File: config.mk
export PLATFORM = asap7
export DESIGN_NAME = req_ack_accumulator
export DESIGN_NICKNAME = d
export VERILOG_FILES = /design/src/rtl/req_ack_accumulator.sv
export SDC_FILE = /design/constraint.sdc
export NUM_CORES = 1
export LEC_CHECK = 0
export BUFFER_PORTS_ARGS = -buffer_cell BUFx2_ASAP7_75t_R
export CAP_MARGIN = 0
export CORE_MARGIN = 1
export CORE_UTILIZATION = 50
export CORNER = BC
export CTS_BUF_LIST = BUFx16f_ASAP7_75t_R
export CTS_CLUSTER_DIAMETER = 30
export DETAILED_ROUTE_END_ITERATION = 16
export PLACE_DENSITY = 0.8
export SETUP_SLACK_MARGIN = 15.0
export SYNTH_ARGS = -nofsm -noshare
export SYNTH_HDL_FRONTEND = slang
export SYNTH_SLANG_ARGS = --single-unit
File: constraint.sdc
# times in ps, capacitances in fF
create_clock -name clk -period 560 [get_ports clk]
set_input_delay 112 -clock clk [delete_from_list [all_inputs] [get_ports clk]]
set_output_delay 112 -clock clk [all_outputs]
set_load 1 [all_outputs]
File: src/rtl/req_ack_accumulator.sv
`default_nettype none
// ============================================================================
// Module   : req_ack_accumulator
// Purpose  : Sums FrameLength words received over REQ/ACK into one frame
//            total and presents it over REQ/ACK. Optional frame counter is
//            enabled by defining REQ_ACK_ACC_FRAMECNT_EN.
// Revision : 1.0 - initial release
// ============================================================================
module req_ack_accumulator #(
   parameter int  bit_width   = 5,
   parameter int  FrameLength = 4,
   localparam int AccWidth    = bit_width + $clog2(FrameLength)
) (
   input  logic                 clk,
   input  logic                 rst,
   input  logic                 dInREQ,
   output logic                 dInACK,
   input  logic [bit_width-1:0] dIN,
   output logic                 dOutREQ,
   input  logic                 dOutACK,
`ifdef REQ_ACK_ACC_FRAMECNT_EN
   output logic [15:0]          dOutFrame,
`endif
   output logic [AccWidth-1:0]  dOUT
);

   localparam int CntWidth = $clog2(FrameLength) + 1;

   localparam logic [0:0] S_ACCUM = 1'b0;
   localparam logic [0:0] S_HOLD  = 1'b1;

   logic [0:0]          r_state;
   logic [0:0]          w_next_state;
   logic [AccWidth-1:0] r_acc;
   logic [AccWidth-1:0] r_dout;
   logic [CntWidth-1:0] r_word_cnt;
   logic [AccWidth-1:0] w_sum;
   logic                w_in_xfer;
   logic                w_last;

   assign w_in_xfer = dInREQ && dInACK;
   assign w_last    = (r_word_cnt == CntWidth'(FrameLength - 1));
   assign w_sum     = r_acc + AccWidth'(dIN);

   always_ff @(posedge clk or posedge rst) begin
      if (rst) begin
         r_state <= S_ACCUM;
      end else begin
         r_state <= w_next_state;
      end
   end

   always_comb begin
      w_next_state = r_state;
      case (r_state)
         S_ACCUM: if (w_in_xfer && w_last) w_next_state = S_HOLD;
         S_HOLD:  if (dOutACK)             w_next_state = S_ACCUM;
         default:                          w_next_state = S_ACCUM;
      endcase
   end

   always_comb begin
      dInACK  = 1'b0;
      dOutREQ = 1'b0;
      case (r_state)
         S_ACCUM: dInACK  = 1'b1;
         S_HOLD:  dOutREQ = 1'b1;
         default: dInACK  = 1'b0;
      endcase
   end

   // The final word bypasses r_acc so the total is ready the cycle HOLD begins.
   always_ff @(posedge clk or posedge rst) begin
      if (rst) begin
         r_acc      <= '0;
         r_dout     <= '0;
         r_word_cnt <= '0;
      end else if (w_in_xfer) begin
         if (w_last) begin
            r_dout     <= w_sum;
            r_acc      <= '0;
            r_word_cnt <= '0;
         end else begin
            r_acc      <= w_sum;
            r_word_cnt <= r_word_cnt + CntWidth'(1);
         end
      end
   end

   assign dOUT = r_dout;

`ifdef REQ_ACK_ACC_FRAMECNT_EN
   logic [15:0] r_frame_cnt;

   always_ff @(posedge clk or posedge rst) begin
      if (rst) begin
         r_frame_cnt <= '0;
      end else if (w_in_xfer && w_last) begin
         r_frame_cnt <= r_frame_cnt + 16'd1;
      end
   end

   assign dOutFrame = r_frame_cnt;
`endif

endmodule
`default_nettype wire

; Word-level counts from Yosys, hierarchy flattened
; Cells that the tools add are included.
[classes]
n_mux = 7
eq_ne = 1
reduce_logical = 3
n_bitwise = 1
addsub = 2
[op_table]
columns = op, n
row1 = $add 7x5->7, 1
row2 = $mux 7, 1
row3 = $mux 1, 4
row4 = $add 3x1->3 const B, 1
row5 = $eq 3x2->1 const B, 1
row6 = $mux 3, 1
row7 = $logic_and 1x1->1, 2
row8 = $pmux 1 s2, 1
row9 = $reduce_and 2->1, 1
row10 = $not 1->1, 1
[word_totals]
out_inout_bits = 9
wordCells = 18
register_bits = 18

; Longest topological paths before layout
; Gate-level depths: netlist of run 1.
[depth]
ltp_word = 5
ltp_mapped = 8
mapped_depth_nobuf = 8

; Least setup slack after synthesis of run 1
; Ideal clock, no wire load.
[synth_timing]
path_kind = input to register
startpoint = input port dIN[0]
endpoint = register r_acc[6]
path_stages = 7
arrival_time_ps = 253.0
setup_time_ps = 5.7
t_required_ps = 554.3
path_slack_ps = 301.3
path_cell_list = AND2x2 FAx1 INVx1 AO221x1 OA211x2 AO22x2 AO221x2
[synth_via]
elab_chain_cells = 2
[synth_rtl]
columns = element, line_no
row1 = from (decl), 18  ; input logic [bit_width-1:0] dIN,
row2 = $add 7x5->7, 43  ; assign w_sum = r_acc + AccWidth'(dIN);
row3 = $mux 7, 79  ; if (w_last) begin
row4 = to (signal assigned), 84  ; r_acc <= w_sum;
row5 = to (decl), 34  ; logic [AccWidth-1:0] r_acc;
; No other way between the ends.
; A chain may end at the register's enable or synchronous reset.

; Worst setup path after layout of run 1
; Ends and elaborated chain as after synthesis.

==> results of run 1 <==
## state kept, by name, summed over array words and instances, names as in the netlist
signal and flops:
r_word_cnt 3, r_state 1, dOUT 7, r_acc 7
## cells by family (layout without fill, tap and decap cells)
| logic type | count (synthesis) | in the layout | synth area share, % |
|---|---|---|---|
| XOR/XNOR | 8 | 8 | 7.28 |
| other | 1 | 18 | 0.248 |
| adder cells (fa/ha/maj) | 3 | 3 | 2.65 |
| buffers and inverters | 25 | 43 | 9.18 |
| AO/OA/AOI/OAI | 33 | 33 | 25.0 |
| AND/OR/NAND/NOR | 33 | 33 | 17.0 |
| flip-flops | 18 | 18 | 38.7 |
## power breakdown
part | internal (mW) | switching [mW] | leakage, nW
registers | 0.0806 | 0.0252 | 2.10
clock network | 0.0494 | 0.0211 | 1.01
logic | 0.0882 | 0.0838 | 7.35
total | 0.218 | 0.130 | 10.5
## synthesized netlist by cell type (all sizes together), types with 2 or more instances
cell       count  area, um^2
AO221          3       0.452
NAND2          7       0.612
BUF            3       0.554
AOI21          2       0.233
AND3           5       0.452
OAI21          4       0.467
AND4           2       0.204
NOR2           5       0.437
AND2          11        1.02
INV           22        1.06
OR3            3       0.262
XNOR2          8        1.28
AO211          2       0.467
AO21          10       0.875
MAJ            2       0.262
DFFASRHQN     18        6.82
OAI22          2       0.292
AOI221         4       0.816
## stage by stage
stage	power (mW)	area [um^2]	util, %	hold WS (ps)
final	0.348	21.3	63.8	41.0
after global routing	0.359	21.3	63.8	41.4
after CTS	0.349	21.3	63.8	40.8
after detailed placement	0.278	20.3	60.8	40.6
after global placement	0.275	20.3	60.8	40.1
after floorplan	0.259	18.4	-	39.0
## final cells by class
class	instances	area share [%]
clock buffer	3	4.52
clock inverter	1	0.274
inverter	22	5.00
multi-input combinational	77	42.9
sequential	18	32.0
tap	42	5.75
tie	18	3.70
timing repair buffer	17	5.82
## worst max-delay path, cell delays in order
cell     delay (ps)
BUFx2            16
AND2x2           18
FAx1             21
INVx1            15
AO221x1          24
OA211x2          29
AO22x2           22
AO221x2          24
## path summary, 6_finish.rpt
check	start	endpoint	cells past startpoint
worst max register to register	r_acc[0]	r_acc[6]	8
min in group asynchronous	rst	r_acc[2]	2
worst min register to register	r_acc[1]	r_acc[1]	1
worst max-delay path	dIN[0]	r_acc[6]	8
worst min-delay path	r_acc[1]	r_acc[1]	1
max in group asynchronous	rst	r_word_cnt[2]	2
## per-layer routing
metal  routed length, um  track usage (%)  share of wire, %
M5                    16             2.93               5.2
M4                    20             2.00               6.5
M6                     0                0                 0
M3                   168             15.0                55
M2                   103             12.6                33
M7                     0                0                 0
==> run_results.csv, run 1 <==
group,metric,value,unit
grt,grtUsageTotal,6.67,%
grt,first_global_vias,1199,
timing,worstMarginPinSlew,113,ps
routing,antenna_left,0,
timing,skew,2.66,ps
setup_path,arrival,282,ps
setup_path,crit_path_max_fanout,5,
grt,grt_start_max_net_pins,19,
floorplan,dieArea,63.0,um^2
cts,cts.path.max_buffers,2,
pwr,cellPowerDensity,16400,mW/mm^2
placement,place_inst,194,
routing,via_count,1199,
timing,rsz0062_at_grt,"no",
routing,totalWireLength,308,um
yosys,async_flop_share,100,%
yosys,synth_cells,121,
placement,port_buffers,17,
setup_path,cp.required,583,ps
cts,cts_resized,0,
floorplan,start_util,52.8,%
yosys,synth_cell_types,32,
timing,period_share,46.3,%
timing,slew-limit-headroom,64.8,%
routing,drc,0,
routing,first_iter_violations,10,
cts,clkLatencyLatePin,30,ps
final_layout,layout_common_cells,"INVx1, DFFASRHQNx1, TIEHIx1, BUFx2",
final_layout,nets,167,
floorplan,rows,21,
final_layout,final_cells,198,
final_layout,area_delta_synth_final,20.8,%
pwr,ir_drop,10.4,mV
placement,place_ws,275,ps
yosys,synth_area,17.6,um^2
routing,via_per_inst,6.06,
yosys,syn_area_per_cell,0.146,um^2
timing,slew_viol_final,0,
setup_path,crit_path_start_kind,"input pin",
cts,cts_hold_buf,0,
floorplan,io_pins,18,
timing,finalHoldViolCount,0,
final_layout,multiInputGateArea,9.14,um^2
cts,cts_tree,"done",
grt,grt_pass1_wl,513,um
timing,period_minus_slack,259,ps
setup_path,end_kind,"flop",
final_layout,diodes,0,
cts,clk_pin_slew,10,ps
yosys,ys_seq_area_share,38.7,%
pwr,power.leakage,10.5,nW
routing,drt-pass1-iter-count,2,
grt,grt_overflow,0,
cts,cts-buffers-inserted,3,
job,drv_cap,0,
cts,cts_setup_buffers,0,
run_status,status,"complete, no violations",
placement,dp_hpwl,238,um
timing,fin_ws,301,ps
cts,cts.sinks,18,
cts,ctsHtreeMaxLevel,1,
yosys,synth-seq-cells,18,
final_layout,drive_above_1_share,34.0,%
final_layout,final_common_cell,"INVx1",
final_layout,layout.area.seq,6.82,um^2
min_path,min_path_type,"reg2reg",
floorplan,die_y,7.94,um
timing,setup_violations,0,
floorplan,core_area,33.4,um^2
routing,wl_per_cell,1.56,um
setup_path,worst-r2r-setup-slack,338,ps
final_layout,n_fill_cell,168,
timing,fmax,3860,MHz
floorplan,die_x,7.94,um
yosys,ys_warn_count,1,
yosys,synth-main-ff-cell,"DFFASRHQNx1",
setup_path,critPathKind,"in2reg",
cts,cts_root_buffer,"BUFx16f",
timing,fin_setup_tns,0,ps
placement,gp_congestion,0.459,
Power figures use the tool's default switching activity.
==> run 2: changes to the inputs <==
==> constraint.sdc (replaced) <==
# times in ps, capacitances in fF
create_clock -name clk -period 270 [get_ports clk]
set_input_delay 54 -clock clk [delete_from_list [all_inputs] [get_ports clk]]
set_output_delay 54 -clock clk [all_outputs]
set_load 1 [all_outputs]
==> run 2 against run 1 <==
Net effect:
- worst hold slack worse by 8.6 ps
- die area unchanged
- core utilization unchanged
- non-clock buffer count unchanged
- sequential share of layout area unchanged
- count of clock-buffer cells in the layout unchanged
- critical path type is now reg2reg
- final cell count unchanged
- clock power up 110%
- cell area unchanged
- clock skew down 0.43 ps
- combinational power up 110%
- highest routed layer unchanged
- worst setup slack worse by 250 ps
==> run_results.csv, run 2 (same netlist as run 1, synthesis figures left out) <==
group,metric,value,unit
timing,finalHoldViolCount,0,
setup_path,endpoint,"r_acc[6]",
floorplan,rows,21,
floorplan,die_y,7.94,um
final_layout,fin_util,63.8,%
routing,via_per_inst,6.09,
timing,skew,2.23,ps
placement,port_buffers,17,
floorplan,die_x,7.94,um
final_layout,area_delta_synth_final,20.8,%
setup_path,crit_path_max_fanout,3,
cts,clk_pin_slew,9,ps
cts,cts_resized,0,
floorplan,core_area,33.4,um^2
cts,cts_setup_buffers,0,
job,drv_cap,0,
timing,fmax,4550,MHz
routing,wl_per_cell,1.58,um
pwr,cellPowerDensity,33900,mW/mm^2
floorplan,start_util,52.8,%
final_layout,nets,167,
final_layout,layout_common_cells,"INVx1, DFFASRHQNx1, TIEHIx1, BUFx2",
setup_path,end_kind,"flop",
final_layout,diodes,0,
timing,period_minus_slack,220,ps
final_layout,final_cells,198,
timing,slew_viol_final,0,
setup_path,cp.required,293,ps
setup_path,rr_worst_depth,8,
timing,period_share,81.5,%
cts,cts.path.max_buffers,2,
cts,cts_tree,"done",
cts,ctsHtreeMaxLevel,1,
pwr,ir_drop,21.1,mV
timing,slew-limit-headroom,64.8,%
cts,cts_hold_buf,0,
final_layout,drive_above_1_share,34.0,%
setup_path,critPathKind,"reg2reg",
timing,worstMarginPinSlew,113,ps
grt,first_global_vias,1191,
setup_path,arrival,243,ps
grt,grtUsageTotal,6.76,%
cts,cts_root_buffer,"BUFx16f",
floorplan,dieArea,63.0,um^2
min_path,min_path_type,"in2reg",
placement,place_inst,194,
cts,cts.sinks,18,
run_status,status,"complete, no violations",
timing,holdWs,32.4,ps
setup_path,worst-r2r-setup-slack,50,ps
grt,grt_overflow,0,
placement,gp_congestion,0.459,
grt,grt_pass1_wl,519,um
cts,cts-buffers-inserted,3,
final_layout,final_common_cell,"INVx1",
setup_path,reg2reg_from,"r_acc[0]",
timing,fin_setup_tns,0,ps
grt,grt_start_max_net_pins,19,
routing,antenna_left,0,
routing,via_count,1205,
routing,totalWireLength,312,um
pwr,power.total,0.723,mW
cts,clkLatencyLatePin,29,ps
floorplan,io_pins,18,
routing,drt-pass1-iter-count,2,
placement,dp_hpwl,239,um
routing,drc,0,
setup_path,r2r-end,"r_acc[6]",
pwr,power.leakage,10.5,nW
routing,first_iter_violations,16,
timing,rsz0062_at_grt,"no",
setup_path,critPathLaunch,"r_acc[0]",
timing,setup_violations,0,
setup_path,crit_path_start_kind,"flop",
-- run 2: through the flow --
stage / area, um^2 / worst slack, ps
after floorplan: 18.4 / 62.9
after global placement: 20.3 / 46.3
after detailed placement: 20.3 / 42.5
after CTS: 21.3 / 52.5
after global routing: 21.3 / 45.1
final: 21.3 / 50.0
-- run 2: metal layers --
layer	GRT usage [%]	up-vias	routed length (um)
M7	0	-	0
M6	0	0	0
M5	2.86	0	16
M4	2.00	17	20
M3	15.4	54	174
M2	12.5	675	100
M1	-	459	-
-- run 2: worst min-delay path by stage --
stage | startpoint | to | slack [ps] | depth (start not counted)
floorplan | r_acc[1] | r_acc[1] | 39 | 1
global route | dOutACK | r_state | 32 | 2
CTS | dOutACK | r_state | 32 | 2
detailed placement | r_acc[1] | r_acc[1] | 41 | 1
finish | dOutACK | r_state | 32 | 2
global placement | r_acc[1] | r_acc[1] | 40 | 1
-- run 2: area by class of cell --
type                            instances  area, um^2
Clock inverter                          1      0.0583
Inverter                               22        1.06
Timing Repair Buffer                   17        1.24
Clock buffer                            3       0.962
Fill cell                             167        12.1
Multi-Input combinational cell         77        9.14
Sequential cell                        18        6.82
Tie cell                               18       0.787
Tap cell                               42        1.22
-- run 2: report_power, final --
part | switching (mW) | leakage [nW] | internal [mW]
combinational | 0.174 | 7.35 | 0.183
sequential | 0.0525 | 2.10 | 0.167
clock | 0.0437 | 1.01 | 0.103
total | 0.270 | 10.5 | 0.453
-- run 2: critical path, stage by stage, from the launching register on --
cell	delay, ps
DFFASRHQNx1	47
INVx1	13
AND2x2	19
FAx1	21
INVx1	14
AO221x1	24
OA211x2	29
AO22x2	22
AO221x2	24
==> run 3: changes to the inputs <==
--- a/config.mk
+++ b/config.mk
@@ -13,7 +13,7 @@
 export CTS_BUF_LIST = BUFx16f_ASAP7_75t_R
 export CTS_CLUSTER_DIAMETER = 30
 export DETAILED_ROUTE_END_ITERATION = 16
-export PLACE_DENSITY = 0.8
+export PLACE_DENSITY = 0.83
 export SETUP_SLACK_MARGIN = 15.0
 export SYNTH_ARGS = -nofsm -noshare
 export SYNTH_HDL_FRONTEND = slang
==> constraint.sdc (replaced) <==
# times in ps, capacitances in fF
create_clock -name clk -period 180 [get_ports clk]
set_input_delay 36 -clock clk [delete_from_list [all_inputs] [get_ports clk]]
set_output_delay 36 -clock clk [all_outputs]
set_load 1 [all_outputs]
==> run 3 against run 2 <==
Net effect:
- the run now ends with negative setup slack unresolved
- via count increased by 1.2%
- die area did not move
- highest routed layer unchanged
- sequential power increased by 41%
- power rose by 59%
==> run_results.csv, run 3 (same netlist as run 1, synthesis figures left out) <==
group,metric,value,unit
run_status,status,"finished, violations left",
run_status,violations,"negative setup slack",
setup_path,worst-r2r-setup-slack,-18,ps
routing,drc,0,
floorplan,start_util,52.8,%
grt,grt_util_m3,15.2,%
pwr,internal_power,0.734,mW
setup_path,arrival,222,ps
routing,totalWireLength,315,um
pwr,ir_drop,32.1,mV
cts,cts_tree,"done",
floorplan,dieArea,63.0,um^2
timing,fin_ws,-18.3,ps
cts,cts.path.max_buffers,2,
grt,grt_overflow,0,
placement,gp_congestion,0.480,
routing,via_per_inst,5.81,
setup_path,cp.required,204,ps
setup_path,reg2reg_from,"r_acc[0]",
min_path,min_path_type,"in2reg",
grt,grt.busiest_layer,"M3",
cts,cts.sinks,18,
final_layout,layout_common_cells,"INVx1, DFFASRHQNx1, TIEHIx1, BUFx2, BUFx3",
setup_path,r2r-end,"r_acc[6]",
final_layout,fin_area,22.5,um^2
placement,place_ws,-24.1,ps
grt,first_global_vias,1203,
pwr,power.leakage,11.6,nW
cts,clk_pin_slew,7,ps
setup_path,critPathLaunch,"r_acc[0]",
grt,grt_start_max_net_pins,19,
timing,setup_violations,6,
pwr,clockPowerShare,18.2,%
final_layout,final_common_cell,"INVx1",
timing,period_minus_slack,198,ps
floorplan,die_x,7.94,um
final_layout,area_delta_synth_final,27.9,%
placement,dp_hpwl,246,um
timing,worstMarginPinSlew,111,ps
pwr,p_comb_share,54.8,%
placement,port_buffers,17,
grt,grtUsageTotal,6.94,%
final_layout,drive_above_1_share,38.7,%
pwr,switchingPower,0.418,mW
pwr,switching_share,36.3,%
final_layout,diodes,0,
floorplan,die_y,7.94,um
pwr,cellPowerDensity,51100,mW/mm^2
routing,drt-pass1-iter-count,4,
grt,grt_pass1_wl,526,um
job,drv_cap,0,
grt,gr-usage-m4,2.13,%
placement,placed_cell_area,21.2,um^2
pwr,seq_power_share,27.0,%
floorplan,io_pins,18,
timing,holdWs,14.9,ps
timing,period_share,110,%
cts,cts_hold_buf,0,
setup_path,end_kind,"flop",
setup_path,crit_path_start_kind,"flop",
timing,skew,1.67,ps
timing,slew_viol_final,0,
cts,ctsHtreeMaxLevel,1,
timing,fmax,5040,MHz
timing,rsz0062_at_grt,"yes",
routing,via_count,1220,
grt,use_m2,13.5,%
timing,finalHoldViolCount,0,
cts,clkLatencyLatePin,29,ps
setup_path,critPathKind,"reg2reg",
final_layout,nets,180,
cts,cts-buffers-inserted,3,
setup_path,rr_worst_depth,8,
setup_path,crit_path_max_fanout,3,
floorplan,rows,21,
timing,slew-limit-headroom,65.5,%
floorplan,core_area,33.4,um^2
routing,first_iter_violations,33,
cts,cts_resized,0,
routing,antenna_left,0,
cts,cts_root_buffer,"BUFx16f",
setup_path,endpoint,"r_acc[6]",
routing,wl_per_cell,1.50,um
run 3: layout make-up:
type / instances / area, um^2
fillers: 170 / 10.8
multi-input cells: 77 / 9.30
flip-flops and latches: 18 / 6.82
repair buffers: 30 / 2.38
well taps: 42 / 1.22
inverters: 22 / 1.06
clock buffers: 3 / 0.962
tie cells: 18 / 0.787
run 3: worst max-delay path: stages, from the launching register on:
cell and delay [ps]:
DFFASRHQNx1 42, INVx1 10, AND2x2 17, FAx1 19, INVx1 11, AO221x1 22, OA211x2 28, AO22x2 21
AO221x2 23
run 3: power by group through the flow:
| stage | clock, mW | sequential [mW] | combinational, mW |
|---|---|---|---|
| after floorplan | 0 | 0.315 | 0.495 |
| after global placement | 0 | 0.311 | 0.592 |
| after detailed placement | 0 | 0.314 | 0.602 |
| after CTS | 0.211 | 0.311 | 0.633 |
| after global routing | 0.218 | 0.315 | 0.655 |
| final | 0.210 | 0.310 | 0.632 |
run 3: layer usage:
layer | vias up | wire length [um]
M1 | 484 | -
M3 | 54 | 165
M6 | 0 | 0
M4 | 15 | 22
M2 | 667 | 113
M7 | - | 0
M5 | 0 | 13
run 3: timing repair:
action,in CTS,in global routing
endpoints found under the setup margin,12,11
endpoints found under the hold margin,0,0
setup buffers,4,0
pin swaps,7,2
run 3: how the worst min path moves through the flow:
stage | from | end | slack [ps] | cells past startpoint
global route | dOutACK | r_state | 14 | 2
global placement | r_acc[1] | r_acc[1] | 40 | 1
CTS | dOutACK | r_state | 15 | 2
floorplan | dOutACK | r_state | 32 | 1
finish | dOutACK | r_state | 15 | 2
detailed placement | r_acc[1] | r_acc[1] | 41 | 1
run 3: stage by stage:
stage	cells	power (mW)	TNS [ps]	util, %
after floorplan	138	0.810	-71.2	-
after global placement	203	0.903	-58.6	63.6
after detailed placement	203	0.916	-80.7	63.6
after CTS	210	1.15	-71.9	67.5
after global routing	210	1.19	-103	67.5
final	210	1.15	-64.4	67.5
